`config.mk`:
```
export PLATFORM = asap7
export DESIGN_NAME = darksimv_mon_buffer
export DESIGN_NICKNAME = d
export VERILOG_FILES = /design/src/rtl/darksimv_mon_pkg.sv /design/src/rtl/darksimv_mon_fifo_mem.sv /design/src/rtl/darksimv_mon_buffer.sv
export SDC_FILE = /design/constraint.sdc
export NUM_CORES = 2
export LEC_CHECK = 0
export BUFFER_PORTS_ARGS = -buffer_cell BUFx4_ASAP7_75t_R
export CAP_MARGIN = 30
export CORE_ASPECT_RATIO = 0.5
export CORE_MARGIN = 1.5
export CORE_UTILIZATION = 35
export CORNER = WC
export CTS_CLUSTER_SIZE = 8
export DETAILED_ROUTE_END_ITERATION = 10
export GPL_ROUTABILITY_DRIVEN = 0
export SYNTH_ARGS = -nofsm -noshare
export SYNTH_HDL_FRONTEND = slang
export SYNTH_SLANG_ARGS = --single-unit
```
`constraint.sdc`:
```
# times in ps, capacitances in fF
create_clock -name CLK -period 550 [get_ports CLK]
set_input_delay 82.5 -clock CLK [delete_from_list [all_inputs] [get_ports CLK]]
set_output_delay 82.5 -clock CLK [all_outputs]
set_load 0.5 [all_outputs]
```
`src/rtl/darksimv_mon_pkg.sv`:
```
// Shared types and constants for the darksimv bus monitor buffer.
// Holds the captured-sample record and the default FIFO depth.
package darksimv_mon_pkg;

  localparam int unsigned MON_DEPTH_DEF = 16;
  localparam int unsigned MON_WORD_W    = 32;
  localparam int unsigned MON_DLEN_W    = 3;
  localparam int unsigned MON_RSVD_W    = 6;

  // One captured core bus sample; rsvd pads the record to a fixed 171-bit layout
  typedef struct packed {
    logic [MON_WORD_W-1:0] idata;
    logic [MON_WORD_W-1:0] iaddr;
    logic [MON_WORD_W-1:0] datai;
    logic [MON_WORD_W-1:0] datao;
    logic [MON_WORD_W-1:0] daddr;
    logic [MON_DLEN_W-1:0] dlen;
    logic                  drd;
    logic                  dwr;
    logic [MON_RSVD_W-1:0] rsvd;
  } mon_entry_t;

  localparam int unsigned MON_ENTRY_W = $bits(mon_entry_t);

endpackage

```
`src/rtl/darksimv_mon_fifo_mem.sv`:
```
// Storage array for the monitor FIFO: one synchronous write port, one
// asynchronous read port. No reset; validity is tracked by the pointer logic.
// Ports:
//   clk   - clock
//   we    - write enable
//   waddr - write index
//   wdata - entry to store
//   raddr - read index
//   rdata - entry at raddr (combinational)
module darksimv_mon_fifo_mem
  import darksimv_mon_pkg::*;
#(
  parameter int unsigned DEPTH = MON_DEPTH_DEF,
  parameter int unsigned AW    = $clog2(DEPTH)
) (
  input  logic          clk,
  input  logic          we,
  input  logic [AW-1:0] waddr,
  input  mon_entry_t    wdata,
  input  logic [AW-1:0] raddr,
  output mon_entry_t    rdata
);

  mon_entry_t mem [DEPTH];

  // Write port
  always_ff @(posedge clk) begin
    if (we) begin
      mem[waddr] <= wdata;
    end
  end

  // Async read port
  assign rdata = mem[raddr];

endmodule

```
`src/rtl/darksimv_mon_buffer.sv`:
```
// Show-ahead capture FIFO for core bus samples seen by the HVL monitor.
// Samples are captured while CAP_EN=1 and HLT=0; a capture into a full FIFO
// with no same-cycle pop is dropped and sets the sticky OVF flag.
// The head entry is held in a register so O_* are registered outputs.
// Optional build macro: DARKSIMV_MON_DROP_CNT_EN adds DROP_CNT, a saturating
// 16-bit count of dropped samples.
// Ports:
//   CLK, RES                    - clock, synchronous active-high reset
//   CAP_EN, HLT                 - capture enable, core halt (blocks capture)
//   IDATA..DWR                  - core bus sample fields
//   POP                         - consume head entry (ignored when empty)
//   O_VALID, O_*                - head entry
//   LEVEL                       - occupancy
//   OVF                         - sticky overflow
//   DROP_CNT                    - dropped-sample count (macro only)
module darksimv_mon_buffer
  import darksimv_mon_pkg::*;
#(
  parameter int unsigned DEPTH = MON_DEPTH_DEF
) (
  input  logic                    CLK,
  input  logic                    RES,
  input  logic                    CAP_EN,
  input  logic                    HLT,
  input  logic [31:0]             IDATA,
  input  logic [31:0]             IADDR,
  input  logic [31:0]             DATAI,
  input  logic [31:0]             DATAO,
  input  logic [31:0]             DADDR,
  input  logic [2:0]              DLEN,
  input  logic                    DRD,
  input  logic                    DWR,
  input  logic                    POP,
  output logic                    O_VALID,
  output logic [31:0]             O_IDATA,
  output logic [31:0]             O_IADDR,
  output logic [31:0]             O_DATAI,
  output logic [31:0]             O_DATAO,
  output logic [31:0]             O_DADDR,
  output logic [2:0]              O_DLEN,
  output logic                    O_DRD,
  output logic                    O_DWR,
  output logic [$clog2(DEPTH):0]  LEVEL,
  output logic                    OVF
`ifdef DARKSIMV_MON_DROP_CNT_EN
  ,
  output logic [15:0]             DROP_CNT
`endif
);

  localparam int unsigned AW = $clog2(DEPTH);
  localparam int unsigned LW = AW + 1;

  logic [AW-1:0] wr_ptr;
  logic [AW-1:0] rd_ptr;
  logic [AW-1:0] rd_ptr_nx;
  logic [LW-1:0] level;
  logic [LW-1:0] level_next;
  logic          valid;
  logic          ovf;
  mon_entry_t    head_q;
  mon_entry_t    head_next;
  mon_entry_t    sample;
  mon_entry_t    rd_data;
  logic          cap;
  logic          full;
  logic          empty;
  logic          pop_ok;
  logic          push;
  logic          drop;
  logic [MON_RSVD_W-1:0] unused_rsvd;

  // Pack the live bus sample
  always_comb begin
    sample       = '0;
    sample.idata = IDATA;
    sample.iaddr = IADDR;
    sample.datai = DATAI;
    sample.datao = DATAO;
    sample.daddr = DADDR;
    sample.dlen  = DLEN;
    sample.drd   = DRD;
    sample.dwr   = DWR;
  end

  // Push/pop/drop qualification; a pop frees the slot the push needs when full
  assign cap       = CAP_EN & ~HLT;
  assign full      = (level == LW'(DEPTH));
  assign empty     = (level == '0);
  assign pop_ok    = POP & ~empty;
  assign push      = cap & (~full | pop_ok);
  assign drop      = cap & full & ~pop_ok;
  assign rd_ptr_nx = rd_ptr + AW'(1);

  darksimv_mon_fifo_mem #(
    .DEPTH (DEPTH),
    .AW    (AW)
  ) u_mem (
    .clk   (CLK),
    .we    (push),
    .waddr (wr_ptr),
    .wdata (sample),
    .raddr (rd_ptr_nx),
    .rdata (rd_data)
  );

  // Next occupancy and next head value. The head register bypasses the
  // array when the incoming sample becomes the head on the same edge.
  always_comb begin
    level_next = level;
    head_next  = head_q;
    unique case ({push, pop_ok})
      2'b10:   level_next = level + LW'(1);
      2'b01:   level_next = level - LW'(1);
      default: level_next = level;
    endcase
    if (pop_ok) begin
      if (level == LW'(1)) begin
        if (push) begin
          head_next = sample;
        end
      end else begin
        head_next = rd_data;
      end
    end else if (empty && push) begin
      head_next = sample;
    end
  end

  // Pointer, occupancy, head and flag registers
  always_ff @(posedge CLK) begin
    if (RES) begin
      wr_ptr <= '0;
      rd_ptr <= '0;
      level  <= '0;
      valid  <= 1'b0;
      ovf    <= 1'b0;
      head_q <= '0;
    end else begin
      if (push) begin
        wr_ptr <= wr_ptr + AW'(1);
      end
      if (pop_ok) begin
        rd_ptr <= rd_ptr_nx;
      end
      level  <= level_next;
      valid  <= (level_next != '0);
      ovf    <= ovf | drop;
      head_q <= head_next;
    end
  end

`ifdef DARKSIMV_MON_DROP_CNT_EN
  logic [15:0] drop_cnt;

  // Saturating dropped-sample counter
  always_ff @(posedge CLK) begin
    if (RES) begin
      drop_cnt <= '0;
    end else if (drop && (drop_cnt != 16'hFFFF)) begin
      drop_cnt <= drop_cnt + 16'd1;
    end
  end

  assign DROP_CNT = drop_cnt;
`endif

  assign unused_rsvd = head_q.rsvd;

  assign O_VALID = valid;
  assign O_IDATA = head_q.idata;
  assign O_IADDR = head_q.iaddr;
  assign O_DATAI = head_q.datai;
  assign O_DATAO = head_q.datao;
  assign O_DADDR = head_q.daddr;
  assign O_DLEN  = head_q.dlen;
  assign O_DRD   = head_q.drd;
  assign O_DWR   = head_q.dwr;
  assign LEVEL   = level;
  assign OVF     = ovf;

endmodule

```
* Word-level counts from Yosys, hierarchy flattened
Memories as Yosys holds them, arrays and structs flattened. Index checks and enable logic that the tools add are counted.
Storage, ports and cells: flip-flop bits (word level) 180, input bits 170, RAM bits 2640, output and inout bits 172, memories kept 1
Memories:
- u_mem.mem | words 16, width 165, rd ports 1, clocked after memory_dff 0, wr ports 1, line darksimv_mon_fifo_mem.sv:24 | mon_entry_t mem [DEPTH];
Operators by class: bitwise operators 11, multiplexer cells 7, reduce and logical (&&, ||, !) cells 5, equality and inequality tests 5, $add $sub $neg 4
Operators with widths (count):
- $mux W171 | 4
- $pmux W5 S2 | 1
- $add A4 B1 Y4 const B | 2
- $add A5 B1 Y5 const B | 1
- $and A1 B1 Y1 | 5
- $eq A5 B1 Y1 const B | 1
- $eq A5 B5 Y1 const B | 1
- $logic_not A5 Y1 | 1
- $reduce_bool A5 Y1 | 1
- $sub A5 B1 Y5 const B | 1
- $not A1 Y1 | 4
- $ne A3 B3 Y1 const B | 1
- $eq A2 B1 Y1 const B | 1
- $eq A2 B2 Y1 const B | 1
- $mux W1 | 2
- $or A1 B1 Y1 | 2
- $reduce_and A2 Y1 | 1
- $reduce_bool A2 Y1 | 1
- $logic_and A1 B1 Y1 | 1

* Depth between registers and ports, before layout
depth in word-level cells 8, depth in mapped cells 11, gate-level depth less buffers 6

* Hierarchy
Synthesis repeated with hierarchy kept, for this count alone.
Unflattened totals: cell total of the unflattened synthesis 15272, area, all modules 1940.059 µm²
Modules (own cells, without submodules):
- darksimv_mon_fifo_mem | area an instance 1780.991 µm², times used 1, cells each 13906
- darksimv_mon_buffer | area an instance 159.068 µm², times used 1, cells each 1366

* Least setup slack after synthesis
OpenSTA, ideal clock, no wires.
kind register -> register, start register level[2] (netlist: LEVEL[2]), end memory u_mem.mem[4][34] (netlist bit), library setup time 28.9 ps, path buffers 5, path slack 74.7 ps, data required time 521.1 ps, arrival time 446.4 ps, stages on the path, launching flop included 11, path through DFFHQNx1 > BUFx3 > AND4x1 > AOI211x1 > BUFx6f > AND3x2 > AND3x1 > BUFx6f > BUFx6f > BUFx2 > AO21x1
Between the ends: longest elaborated chain between the ends 7
Ends and longest elaborated chain:
- from (decl) | line darksimv_mon_buffer.sv:57 | logic [LW-1:0] level;
- from (signal assigned) | line darksimv_mon_buffer.sv:146 | level <= level_next;
- $logic_not A5 Y1 | line darksimv_mon_buffer.sv:89 | assign empty = (level == '0);
- $not A1 Y1 | line darksimv_mon_buffer.sv:90 | assign pop_ok = POP & ~empty;
- $and A1 B1 Y1 | line darksimv_mon_buffer.sv:90
- $or A1 B1 Y1 * | line darksimv_mon_buffer.sv:91 | assign push = cap & (~full | pop_ok);
- $and A1 B1 Y1 * | line darksimv_mon_buffer.sv:91
- $mux W1 * | line darksimv_mon_fifo_mem.sv:28 | if (we) begin
- $mux W1 (not written as such) * | line darksimv_mon_fifo_mem.sv:29 | mem[waddr] <= wdata;
- to (decl) | line darksimv_mon_fifo_mem.sv:24
Every way passes the cells marked *; elsewhere a longest branch is shown, timed or not.

* Final worst setup path
start register rd_ptr[1], end register head_q (netlist bit O_DADDR[21])
Between the ends: longest elaborated chain between the ends 4
Ends and longest elaborated chain:
- from (decl) | line darksimv_mon_buffer.sv:55 | logic [AW-1:0] rd_ptr;
- from (signal assigned) | line darksimv_mon_buffer.sv:144 | rd_ptr <= rd_ptr_nx;
- $add A4 B1 Y4 | line darksimv_mon_buffer.sv:93 | assign rd_ptr_nx = rd_ptr + AW'(1);
- $mem_v2 Z16 W165
- $mux W171 | line darksimv_mon_buffer.sv:118 | if (level == LW'(1)) begin
- $mux W171 | line darksimv_mon_buffer.sv:117 | if (pop_ok) begin
- to (signal assigned) | line darksimv_mon_buffer.sv:149 | head_q <= head_next;
- to (decl) | line darksimv_mon_buffer.sv:61 | mon_entry_t head_q;
Every way passes these cells. A chain may end at the register's enable or synchronous reset.

==> flow_metrics.env <==
export IMPL_ir_drop_mv=4.31
export IMPL_p_per_area_mw_per_mm2=8320
export IMPL_cts_tree="built"
export IMPL_clk_pin_slew_worst_paths_ps=15
export IMPL_cts_sinks=2820
export IMPL_drt_iter0_drc=3183
export IMPL_setup_viol_count_final=6
export IMPL_combPwrFrac_pct=22.8
export IMPL_dp_final_hpwl_um=29700
export IMPL_pwr_share_seq_pct=33.0
export IMPL_io_buffer_count=341
export IMPL_ys_types=30
export IMPL_die_h_um=55.0
export IMPL_ys_seq_area_share_pct=43.5
export IMPL_worst_pin_slew_ps=241
export IMPL_final_common_cell="DFFHQNx1"
export IMPL_cap_violations=0
export IMPL_ys_async_sr_fraction_pct=0
export IMPL_r2r_cells=9
export IMPL_finalHoldViolCount=0
export IMPL_cts_buffers=390
export IMPL_crit_path_start_kind="register"
export IMPL_coreArea_sq_mm=0.00539
export IMPL_crit_arrival_ps=724
export IMPL_crit_path_end_kind="register"
export IMPL_syn_avg_cell_area_sq_um=0.124
export IMPL_min_period_ps=556
export IMPL_nFillCells=24354
export IMPL_drive_gt1_share_pct=22.2
export IMPL_utilization_pct=39.5
export IMPL_cts_root_buffer_cell="BUFx24"
export IMPL_synthToLayoutAreaGrowth_pct=12.5
export IMPL_cp_data_required_time_ps=719
export IMPL_yosysWarnings=1
export IMPL_io_pins=342
export IMPL_min_path_type="in -> reg"
export IMPL_grt_ovfl_total=0
export IMPL_diodes=0
export IMPL_path_class="reg -> reg"
export IMPL_p_clk_share_pct=44.2
export IMPL_critPathMaxFanout=32
export IMPL_track_usage_pct=9.17
export IMPL_grt_pass1_vias=116437
export IMPL_cts_buffer_depth=4
export IMPL_syn_num_nets=15371
export IMPL_grt_pass1_wl_um=68600
export IMPL_violations="setup timing"
export IMPL_place_ws_ps=-6.94
export IMPL_nNetsFinal=15914
export IMPL_drcViolationCount=0
export IMPL_die_x_um=107
export IMPL_clk_latency_ps=186
export IMPL_num_rows=192
export IMPL_htreeDepth=5
export IMPL_p_leak_nw=28900
export IMPL_layout_setup_ws_ps=-5.84
export IMPL_slew_violations=0
export IMPL_grt_max_degree=65
export IMPL_swShare_pct=23.6
export IMPL_syn_inst=15201
export IMPL_ant_nets=0
export IMPL_grt_setup_unrepaired="true"
export IMPL_ys_ff_latch=2820
export IMPL_viasPerCell=7.98
export IMPL_holdPathStages=4
export IMPL_timing_final_crit_share_pct=101
export IMPL_max_freq_mhz=1800
export IMPL_outcome="complete, but fails checks"
export IMPL_mostFrequentLayoutCells="DFFHQNx1 (2818), AO21x1 (2808), NOR2x1 (2645)"
export IMPL_dieArea_sq_mm=0.00588
export IMPL_wl_per_cell_um=2.83
export IMPL_via_count=132179
export IMPL_power_internal_mw=13.5
export IMPL_drt_total_wl_um=46900
export IMPL_initial_core_util_pct=35.1
export IMPL_max_slew_margin_pct=24.7
export IMPL_p_sw_mw=4.18
export IMPL_clock_skew_ps=20.2
export IMPL_syn_area_sq_mm=0.00189
export IMPL_synthFlopType="DFFHQNx1"
export IMPL_drt_first_pass_iters=5
## registers in the layout, indices dropped and copies added, names as in the netlist
name,cells
O_IDATA,32
O_DRD,1
O_DATAI,32
u_mem.mem,2640
O_DATAO,32
wr_ptr,4
rd_ptr,4
O_DADDR,32
O_IADDR,32
O_DWR,1
LEVEL,5
O_DLEN,3
OVF,1
O_VALID,1
## critical path, cell delays in order (launching register included)
cell and delay [ps]:
DFFHQNx3 118, BUFx12f 44, BUFx6f 41, BUFx6f 51
BUFx10 53, OA211x2 57, OR3x1 47, AND3x1 31
OA21x2 37, AO21x1 32
## metal layers
layer	up-vias	GRT usage, %	wire (um)
M5	0	1.64	1270
M1	50860	-	-
M6	0	0	0
M2	73758	22.2	19200
M3	6508	19.2	22800
M7	-	0	0
M4	1053	1.39	3620
## what timing repair did
item / 4_1_cts / 5_1_grt
gates resized for setup: 29 / 125
hold endpoints to repair: 2814 / 0
setup endpoints to repair: 45 / 307
pin swaps: 0 / 10
cloned: 0 / 4
setup buffers: 0 / 8
hold buffers: 421 / 0
## stage by stage
step | area (sq um) | TNS, ps | hold WS, ps | power [mW] | cells
floorplan | 1890 | 0 | 95.2 | 9.10 | 15201
global placement | 1910 | -12.6 | 103 | 9.90 | 15691
detailed placement | 1910 | -17.8 | 103 | 9.91 | 15691
CTS | 2120 | 0 | 0.142 | 17.7 | 16546
global route | 2130 | -240 | 12.3 | 18.1 | 16558
finish | 2130 | -17.0 | 30.9 | 17.7 | 16558
## cells by family (layout without fill, tap and decap cells)
| logic type | count (synthesis) | in the layout | synth area share, % |
|---|---|---|---|
| simple gates | 5009 | 5009 | 23.2 |
| flops | 2820 | 2820 | 43.5 |
| compound gates | 4479 | 4479 | 23.3 |
| xor+xnor | 8 | 8 | 0.0679 |
| buf+inv | 2885 | 3470 | 9.90 |
## cell usage after synthesis, drive strengths merged, types with 4 or more instances
library cell     n  share of area, %
OA21           168              0.91
OA211         1326               8.2
BUF           1383               6.4
AND3           350               1.6
AO22           165               1.1
AND5             4             0.052
NOR2          2645                12
NAND2         1328               6.1
OR3            666               3.1
AND2             8             0.040
DFFHQN        2820                43
INV           1502               3.5
AND4             4             0.022
XNOR2            6             0.051
AOI21            6             0.037
AO21          2808                13
## layout make-up
| class | instances | area (sq um) | area share (%) |
|---|---|---|---|
| Multi-Input combinational cell | 9496 | 881 | 41.4 |
| Sequential cell | 2820 | 822 | 38.7 |
| Clock buffer | 412 | 174 | 8.16 |
| Timing Repair Buffer | 1534 | 155 | 7.30 |
| Inverter | 1502 | 65.8 | 3.09 |
| Tap cell | 772 | 22.5 | 1.06 |
| Clock inverter | 22 | 6.58 | 0.309 |
## power groups by stage
stage	registers, mW	logic, mW	clock network [mW]
after floorplan	5.94	3.16	0
after global placement	5.97	3.94	0
after detailed placement	5.97	3.94	0
after CTS	5.85	4.01	7.86
after global routing	5.87	4.22	8.06
final	5.85	4.03	7.82
## worst paths after layout
kind | startpoint | end | slack, ps
worst max-delay path | rd_ptr[1] | O_DADDR[21] | -6
worst min-delay path | IADDR[23] | u_mem.mem[14][124] | 31
worst max register to register | rd_ptr[1] | O_DADDR[21] | -6
worst min register to register | OVF | OVF | 104
Note: power is estimated with default switching activity, not from simulation.
